File: src/rtl/pipe_if_fetch_if.sv
// Instruction-memory fetch bus between the IF stage and instruction memory.
//   imem_req    : fetch request valid (IF -> memory)
//   imem_addr   : fetch address, word aligned (IF -> memory)
//   imem_ready  : memory accepts the request this cycle (memory -> IF)
//   imem_rvalid : read data valid, at least one cycle after acceptance (memory -> IF)
//   imem_rdata  : fetched instruction word (memory -> IF)
// The master modport is the fetch unit; the slave modport is the memory.
interface pipe_if_fetch_if;
    logic        imem_req;
    logic [31:0] imem_addr;
    logic        imem_ready;
    logic        imem_rvalid;
    logic [31:0] imem_rdata;

    modport master (
        output imem_req,
        output imem_addr,
        input  imem_ready,
        input  imem_rvalid,
        input  imem_rdata
    );

    modport slave (
        input  imem_req,
        input  imem_addr,
        output imem_ready,
        output imem_rvalid,
        output imem_rdata
    );
endinterface

File: src/rtl/pipe_if_fetch.sv
// IF stage: owns the architectural fetch PC, issues single-outstanding fetches
// to instruction memory, and presents fetched instructions at the IF/ID boundary.
// A one-entry skid buffer absorbs a response that arrives while ID is stalled.
// Ports:
//   clk, rstn       : clock (rising edge) and synchronous active-low reset
//   PCOP, NPC       : redirect request from EXE and its target
//   stall           : ID not accepting; IF/ID contents hold
//   imem            : instruction-memory bus (master side)
//   if_valid/if_pc/if_inst : IF/ID register contents
//   if_pcplus4      : if_pc + 4 (combinational, wraps mod 2^32)
module pipe_if_fetch #(
    parameter logic [31:0] RESET_PC = 32'h0000_0000,
    parameter logic [31:0] NOP_INST = 32'h0000_0013
) (
    input  logic                  clk,
    input  logic                  rstn,
    input  logic                  PCOP,
    input  logic [31:0]           NPC,
    input  logic                  stall,
    pipe_if_fetch_if.master       imem,
    output logic                  if_valid,
    output logic [31:0]           if_pc,
    output logic [31:0]           if_inst,
    output logic [31:0]           if_pcplus4
);

    localparam logic [31:0] ADDR_MASK = 32'hFFFF_FFFC;

    typedef enum logic [1:0] {
        S_IDLE = 2'd0,
        S_REQ  = 2'd1,
        S_WAIT = 2'd2,
        S_HOLD = 2'd3
    } state_e;

    state_e      state_q, state_d;
    logic        kill_q, kill_d;
    logic        req_q, req_d;
    logic [31:0] pc_q, pc_d;
    logic [31:0] fetch_pc_q, fetch_pc_d;
    logic [31:0] skid_inst_q, skid_inst_d;
    logic [31:0] skid_pc_q, skid_pc_d;
    logic        if_valid_q, if_valid_d;
    logic [31:0] if_pc_q, if_pc_d;
    logic [31:0] if_inst_q, if_inst_d;

    logic        accept_s;
    logic        resp_s;
    logic        out_free_s;

    // imem_req mirrors state REQ, so acceptance only needs the state and ready.
    assign accept_s   = (state_q == S_REQ) && imem.imem_ready;
    assign resp_s     = (state_q == S_WAIT) && imem.imem_rvalid;
    assign out_free_s = !if_valid_q || !stall;

    // State and datapath registers with synchronous reset.
    always_ff @(posedge clk) begin
        if (!rstn) begin
            state_q     <= S_IDLE;
            kill_q      <= 1'b0;
            req_q       <= 1'b0;
            pc_q        <= RESET_PC;
            fetch_pc_q  <= RESET_PC;
            skid_inst_q <= NOP_INST;
            skid_pc_q   <= RESET_PC;
            if_valid_q  <= 1'b0;
            if_pc_q     <= RESET_PC;
            if_inst_q   <= NOP_INST;
        end else begin
            state_q     <= state_d;
            kill_q      <= kill_d;
            req_q       <= req_d;
            pc_q        <= pc_d;
            fetch_pc_q  <= fetch_pc_d;
            skid_inst_q <= skid_inst_d;
            skid_pc_q   <= skid_pc_d;
            if_valid_q  <= if_valid_d;
            if_pc_q     <= if_pc_d;
            if_inst_q   <= if_inst_d;
        end
    end

    // Next-state logic; kill marks an accepted fetch whose response must be dropped.
    always_comb begin
        state_d = state_q;
        kill_d  = kill_q;
        case (state_q)
            S_IDLE: begin
                state_d = S_REQ;
            end
            S_REQ: begin
                if (imem.imem_ready) begin
                    // A redirect in the accepting cycle still issues the old address.
                    state_d = S_WAIT;
                    kill_d  = PCOP;
                end else begin
                    state_d = S_REQ;
                end
            end
            S_WAIT: begin
                if (imem.imem_rvalid) begin
                    kill_d = 1'b0;
                    if (PCOP || kill_q || out_free_s) begin
                        state_d = S_REQ;
                    end else begin
                        state_d = S_HOLD;
                    end
                end else begin
                    kill_d  = kill_q | PCOP;
                    state_d = S_WAIT;
                end
            end
            S_HOLD: begin
                if (PCOP || !stall) begin
                    state_d = S_REQ;
                end else begin
                    state_d = S_HOLD;
                end
            end
            default: begin
                state_d = S_IDLE;
                kill_d  = 1'b0;
            end
        endcase
    end

    // Output and datapath next values: PC advance, IF/ID loading, skid, flush.
    always_comb begin
        pc_d        = pc_q;
        fetch_pc_d  = fetch_pc_q;
        skid_inst_d = skid_inst_q;
        skid_pc_d   = skid_pc_q;
        if_pc_d     = if_pc_q;
        if_inst_d   = if_inst_q;
        if (stall) begin
            if_valid_d = if_valid_q;
        end else begin
            if_valid_d = 1'b0;
        end

        if (accept_s) begin
            fetch_pc_d = pc_q;
            pc_d       = pc_q + 32'd4;
        end else begin
            fetch_pc_d = fetch_pc_q;
        end

        if (PCOP) begin
            // Redirect overrides the PC advance and flushes IF/ID even under stall.
            pc_d       = NPC & ADDR_MASK;
            if_valid_d = 1'b0;
            if_inst_d  = NOP_INST;
        end else if (resp_s && !kill_q) begin
            if (out_free_s) begin
                if_valid_d = 1'b1;
                if_pc_d    = fetch_pc_q;
                if_inst_d  = imem.imem_rdata;
            end else begin
                skid_inst_d = imem.imem_rdata;
                skid_pc_d   = fetch_pc_q;
            end
        end else if ((state_q == S_HOLD) && !stall) begin
            if_valid_d = 1'b1;
            if_pc_d    = skid_pc_q;
            if_inst_d  = skid_inst_q;
        end else begin
            skid_pc_d = skid_pc_q;
        end

        req_d = (state_d == S_REQ);
    end

    assign imem.imem_req  = req_q;
    assign imem.imem_addr = pc_q;
    assign if_valid       = if_valid_q;
    assign if_pc          = if_pc_q;
    assign if_inst        = if_inst_q;
    assign if_pcplus4     = if_pc_q + 32'd4;

endmodule

File: src/flat_wrapper.sv
// flat-port wrapper written by rule: the top's interface ports become plain ports
module pipe_if_fetch_flat 
#(
    parameter logic [31:0] RESET_PC = 32'h0000_0000,
    parameter logic [31:0] NOP_INST = 32'h0000_0013
)
  (clk, rstn, PCOP, NPC, stall, if_valid, if_pc, if_inst, if_pcplus4, imem_imem_req, imem_imem_addr, imem_imem_ready, imem_imem_rvalid, imem_imem_rdata);
  pipe_if_fetch_if imem_i ();
  input  logic clk;
  input  logic rstn;
  input  logic PCOP;
  input  logic [31:0] NPC;
  input  logic stall;
  output logic if_valid;
  output logic [31:0] if_pc;
  output logic [31:0] if_inst;
  output logic [31:0] if_pcplus4;
  output wire logic [$bits(imem_i.imem_req)-1:0] imem_imem_req;
  output wire logic [$bits(imem_i.imem_addr)-1:0] imem_imem_addr;
  input wire logic [$bits(imem_i.imem_ready)-1:0] imem_imem_ready;
  input wire logic [$bits(imem_i.imem_rvalid)-1:0] imem_imem_rvalid;
  input wire logic [$bits(imem_i.imem_rdata)-1:0] imem_imem_rdata;
  assign imem_imem_req = imem_i.imem_req;
  assign imem_imem_addr = imem_i.imem_addr;
  assign imem_i.imem_ready = imem_imem_ready;
  assign imem_i.imem_rvalid = imem_imem_rvalid;
  assign imem_i.imem_rdata = imem_imem_rdata;
  pipe_if_fetch #(.RESET_PC(RESET_PC), .NOP_INST(NOP_INST)) u_core (.clk(clk), .rstn(rstn), .PCOP(PCOP), .NPC(NPC), .stall(stall), .imem(imem_i), .if_valid(if_valid), .if_pc(if_pc), .if_inst(if_inst), .if_pcplus4(if_pcplus4));
endmodule
File: config.mk
export PLATFORM = ihp-sg13g2
export DESIGN_NAME = pipe_if_fetch_flat
export DESIGN_NICKNAME = d
export VERILOG_FILES = /design/src/rtl/pipe_if_fetch_if.sv /design/src/rtl/pipe_if_fetch.sv /design/src/flat_wrapper.sv
export SDC_FILE = /design/constraint.sdc
export NUM_CORES = 1
export LEC_CHECK = 0
export BUFFER_PORTS_ARGS = -buffer_cell sg13g2_buf_4
export CAP_MARGIN = 20
export CORE_AREA = 20 20 207 210
export DETAILED_ROUTE_END_ITERATION = 7
export DIE_AREA = 0 0 227 230
export PLACE_DENSITY = 0.76
export SLEW_MARGIN = 40
export SYNTH_ARGS = -nofsm -noshare
export SYNTH_HDL_FRONTEND = slang
export SYNTH_SLANG_ARGS = --single-unit
export TNS_END_PERCENT = 1
File: constraint.sdc
create_clock -name clk -period 2.9 [get_ports clk]
set_input_delay 0.435 -clock clk [delete_from_list [all_inputs] [get_ports clk]]
set_output_delay 0.435 -clock clk [all_outputs]
set_load 0.02 [all_outputs]
==> summary.txt, run 1 <==
Synthesized area = 18000 sq um
Detailed-router iteration count before antenna repair = 4
GRT Total Usage = 9.37%
Clock skew = 0.0100 ns
Row Count = 49
Worst r2r src = u_core.state_q[0]
Max FO, Critical Path = 8
Final setup fails = 0
I/O Buffers = 191
DP HPWL = 29000 um
Share of cells above drive strength 1 = 16.6%
Fill cell count = 1660
Root buf cell = buf_8
Routed WL = 36500 um
CTS Hold Bufs = 0
Place WS = 0.790 ns
H-tree Lvls = 5
Congestion Overflow GR = 0
Drt via density = 5.35
Most frequent cells in the layout = buf_4, dfrbpq_1, tiehi
Failing checks = fanout limit
Clk buf depth = 3
Fmax = 423 MHz
First-pass GRT wire length = 56700 um
Worst-margin pin slew = 0.447 ns
Antenna violations before repair = 0
Critical path origin = u_core.if_pc[3]
Max Slew Vio Count = 0
CP startpoint kind = flop
Die Height = 230 um
1st-iter DRT viols = 297
Worst path cell trace = and4_1 > nand3_1 > buf_1 > nor4_2 > buf_1 > nand4_1 > xnor2_1 > buf_4
Hold crit path type = input pin to flop
Crit-path leading delay family = simple AND/OR/NAND/NOR gates
CTS tree = done
Post-route minimum period = 2.37 ns
DR WL/cell = 24.4 um
Core area = 34600 sq um
Critical Path RT = 2.47 ns
Clk slew on worst S/H paths = 0.03 ns
Critical path destination = if_pcplus4[31]
Vias in the first global route = 8408
Final net count = 1565
Buf/Inv on CP = 3
Commonest non-fill, non-tap cell in the layout = buf_4
Routability Congestion = 0.576
PwrDens = 276 nW/um^2
Final Hold Fails = 0
Postcts setup bufs = 0
Largest net degree at the start of global routing = 17
Syn Area/Cell = 17.1 sq um
Crit path largest cell delay = 0.26 ns
Synth Warn # = 1
MaxCap Viol Count = 0
Slew headroom = 82.2%
Cell mode on critical path = buf_1
Status = finished with violations
Post-cts repair resize count = 0
Setup TNS = 0 ns
Crit Path Class = flop to output pin
Worst-case reg-to-reg path depth = 9
Tcrit/Tclk final = 81.6%
Setup ws final = 0.535 ns
R2R Setup Slk = 1.07 ns
Static leakage = 845 nW
Starting Density = 51.9%
FF-to-FF End = u_core.skid_inst_q[9]
Max-fanout violation count = 1
RSZ-0062 raised after global routing = false
Worst setup EP type = output pin
Register bit total from synthesis = 189
Remaining antenna violation count = 0
# Taps = 0
Die area = 52200 sq um
Max rail drop VDD = 5.84 mV
CTS Sinks = 189
Crit path depth = 8
Sequential area share after synthesis = 51.6%
Diode count = 0
Via count = 8002
Slowest-stage cell, CP = and4_1
Synthesis-to-layout area growth = 31.0%
Die Width = 227 um
CTS buffer count = 49
I/O pin count = 200
DRC violations left = 0
Worst-Skew Late Latency = 0.38 ns
Post-synth cell types = 33
Syn Inst Count = 1049
CP arrival = 1.93 ns
==> state kept, by name, summed over array words and instances, names as in the netlist <==
signal,cells
u_core.fetch_pc_q,30
u_core.if_inst,32
u_core.if_pc,30
u_core.if_valid,1
u_core.imem.imem_addr,30
u_core.imem.imem_req,1
u_core.kill_q,1
u_core.skid_inst_q,32
u_core.skid_pc_q,30
u_core.state_q,2
==> metrics by stage <==
step | util [%] | std cells | total power [mW] | instance area [sq um] | hold slack [ns]
6_report | 68.0 | 1496 | 6.49 | 23500 | 0.234
3_3_place_gp | 63.6 | 1444 | 4.06 | 22000 | 0.291
5_1_grt | 68.0 | 1496 | 6.66 | 23500 | 0.207
4_1_cts | 68.0 | 1496 | 6.51 | 23500 | 0.212
3_5_place_dp | 63.6 | 1444 | 4.06 | 22000 | 0.295
2_1_floorplan | - | 1242 | 3.88 | 19400 | 0.282
==> Yosys cell counts <==
cell	n	area, sq um
dfrbpq_1	189	9260
a21oi_1	120	1090
nand2_1	109	791
nor2_1	108	784
mux2_1	89	1610
nor3_1	67	608
nand2b_1	64	581
buf_1	52	377
xnor2_1	34	494
and2_1	32	290
nand3_1	27	245
o21ai_1	26	236
buf_2	25	227
xor2_1	19	276
nand4_1	16	174
inv_1	15	81.6
buf_8	9	212
nor2b_1	8	72.6
and3_1	7	88.9
buf_4	4	58.1
nor4_2	4	87.1
a221oi_1	3	43.5
and4_1	3	43.5
nor4_1	3	32.7
or4_1	3	43.5
a21o_1	2	25.4
a22oi_1	2	21.7
nand3b_1	2	25.4
or2_1	2	18.1
or3_1	2	25.4
nor3_2	1	16.3
tiehi	1	7.26
tielo	1	7.26
==> report_power, final <==
part	internal, mW	total (mW)	switching [mW]
clock network	1.64	2.45	0.809
logic	0.181	0.392	0.211
registers	3.59	3.64	0.0503
total	5.41	6.49	1.07
==> cells by family after synthesis <==
group                     after synthesis  share of synthesized area, %
AOI/OAI and AO/OA                     153                          7.88
xor gates and xnor gates               53                          4.28
buffers and inverters                 105                          5.33
DFF                                   189                          51.6
muxes                                  89                          8.99
other                                   2                        0.0808
and+or+nand+nor                       458                          21.9
==> layout make-up <==
cell class                      count  area [sq um]  area share (%)
Clock buffer                       49          1500            6.40
Tie cell                          195          1420            6.02
Multi-Input combinational cell    753          7730            32.9
Sequential cell                   189          9260            39.4
Clock inverter                      3          16.3          0.0694
Timing Repair Buffer              292          3510            14.9
Inverter                           15          81.6           0.347
==> worst min path at each step <==
stage,from,end,slack [ns],depth (start not counted)
4_1_cts,imem_imem_rdata[14],u_core.skid_inst_q[14],0.21,3
5_1_grt,NPC[8],u_core.imem.imem_addr[8],0.21,3
6_report,NPC[8],u_core.imem.imem_addr[8],0.23,3
3_5_place_dp,u_core.skid_pc_q[12],u_core.skid_pc_q[12],0.29,2
3_3_place_gp,u_core.skid_pc_q[28],u_core.skid_pc_q[28],0.29,2
2_1_floorplan,u_core.skid_inst_q[7],u_core.skid_inst_q[7],0.28,2
==> layer usage <==
metal / wire, um / global-route usage (%)
Metal5: 0 / 0
Metal4: 593 / 0
Metal3: 17000 / 15.6
Metal2: 19000 / 22.7
==> worst register-to-register path, delay by kind of cell, from the launching register on <==
kind / cells / stage delay, ns
AO/OA/AOI/OAI: 1 / 0.06
AND/OR/NAND/NOR: 4 / 0.82
buffers and inverters: 4 / 0.60
flip-flops: 1 / 0.21
Power figures use the tool's default switching activity.
==> inputs of run 2 (changes only) <==
==> constraint.sdc (replaced) <==
create_clock -name clk -period 2.45 [get_ports clk]
set_input_delay 0.3675 -clock clk [delete_from_list [all_inputs] [get_ports clk]]
set_output_delay 0.3675 -clock clk [all_outputs]
set_load 0.02 [all_outputs]
==> run 2 against run 1 <==
- the run still ends with fanout limit unresolved
- wire length increased by 1.3%
- clock-buffer cell count did not move
- final area grew 0.11%
- worst hold slack worse by 0.063 ns
- utilization rose by 0.073 points
- sequential power is 19% higher
- first-iteration DRC count grew 16%
- global-route usage is 0.18 points higher
- combinational power grew 19%
- die area stayed put
- critical path type unchanged
- highest routed layer unchanged
==> summary.txt, run 2 (synthesis gave the netlist of run 1 again) <==
First-pass GRT wire length = 57800 um
Max rail drop VDD = 3.63 mV
Tcrit/Tclk final = 91.3%
Worst path cell trace = and4_1 > nand3_1 > buf_1 > nor3_1 > nor2b_1 > xor2_1 > buf_4
Fill cell count = 1669
Setup ws final = 0.214 ns
Buf/Inv on CP = 2
Final setup fails = 0
Clk buf depth = 3
Drt via density = 5.39
Core area = 34600 sq um
Worst-margin pin slew = 0.427 ns
Max-fanout violation count = 1
Commonest non-fill, non-tap cell in the layout = buf_4
CP startpoint kind = flop
Share of cells above drive strength 1 = 16.7%
Most frequent cells in the layout = buf_4, dfrbpq_1, tiehi
Max FO, Critical Path = 7
Die Width = 227 um
MaxCap Viol Count = 0
RSZ-0062 raised after global routing = false
Final net count = 1568
I/O pin count = 200
# Taps = 0
Sequential cell area = 9260 sq um
Detailed-router iteration count before antenna repair = 4
Via count = 8085
DR WL/cell = 24.7 um
Diode count = 0
CTS buffer count = 49
Failing checks = fanout limit
Starting Density = 51.9%
Clk slew on worst S/H paths = 0.03 ns
Crit-path leading delay family = simple AND/OR/NAND/NOR gates
Area occupied by multi-input gates = 7730 sq um
Crit Path Class = flop to output pin
Worst-Skew Late Latency = 0.37 ns
Critical Path RT = 2.08 ns
Routability Congestion = 0.577
Antenna violations before repair = 0
Post-cts repair resize count = 0
Worst setup EP type = output pin
Crit path largest cell delay = 0.25 ns
Largest net degree at the start of global routing = 17
Die Height = 230 um
Status = finished with violations
Routed WL = 37000 um
Row Count = 49
Root buf cell = buf_8
CTS Sinks = 189
DRC violations left = 0
Place WS = 0.551 ns
Synthesis-to-layout area growth = 31.1%
Clock skew = 0.00580 ns
Vias in the first global route = 8482
Slowest-stage cell, CP = dfrbpq_1
GRT Total Usage = 9.54%
Setup TNS = 0 ns
I/O Buffers = 191
Static leakage = 844 nW
Max Slew Vio Count = 0
PwrDens = 326 nW/um^2
Slew headroom = 83.0%
Remaining antenna violation count = 0
Congestion Overflow GR = 0
Fmax = 447 MHz
Die area = 52200 sq um
Final Hold Fails = 0
DP HPWL = 29200 um
CP arrival = 1.87 ns
Post-route minimum period = 2.24 ns
1st-iter DRT viols = 344
Hold crit path type = input pin to flop
CTS tree = done
H-tree Lvls = 5
## run 2: cell types whose count changed in the layout (fill, tap and decap cells not counted), sizes merged
cell / change
buf: +3
## run 2: final cells by class
cell class,count,area share [%]
tie,195,6.01
sequential,189,39.3
timing repair buffer,295,15.0
clock buffer,49,6.39
inverter,15,0.347
clock inverter,3,0.0694
multi-input combinational,753,32.8
## run 2: what timing repair did
| action | 4_1_cts | 5_1_grt |
|---|---|---|
| setup buffers | 0 | 0 |
| setup endpoints to repair | 0 | 1 |
| hold buffers | 0 | 0 |
## run 2: worst register-to-register path: stages (launching register included)
cell	delay (ns)
dfrbpq_1	0.21
nand3b_1	0.16
nor2_1	0.13
buf_1	0.20
buf_1	0.24
buf_1	0.27
mux2_1	0.21
nor2_1	0.09
nor3_1	0.05
## run 2: final timing paths
path	slack, ns	cells after the start	end	from
max	0.21	7	if_pcplus4[22]	u_core.if_pc[2]
min reg2reg	0.30	2	u_core.skid_pc_q[8]	u_core.skid_pc_q[8]
min	0.17	3	u_core.imem.imem_addr[25]	NPC[25]
max reg2reg	0.77	8	u_core.if_pc[24]	u_core.state_q[0]
## run 2: per-layer routing
layer	vias up	track usage, %	wire length (um)
Metal5	-	0	0
Metal1	4383	-	-
Metal2	3599	23.4	19100
Metal4	0	0.120	551
Metal3	103	15.6	17400
## run 2: per-stage QoR
stage	power, mW	hold WS, ns	cells	instance area, sq um	util, %
6_report	7.67	0.171	1499	23500	68.1
3_5_place_dp	4.81	0.296	1447	22000	63.7
3_3_place_gp	4.80	0.289	1447	22000	63.7
5_1_grt	7.89	0.146	1499	23500	68.1
2_1_floorplan	4.59	0.282	1242	19400	-
4_1_cts	7.70	0.150	1499	23500	68.1
## run 2: report_power, final
| part | total [mW] | internal [mW] | switching, mW |
|---|---|---|---|
| registers | 4.32 | 4.25 | 0.0614 |
| clock network | 2.89 | 1.94 | 0.946 |
| logic | 0.466 | 0.214 | 0.251 |
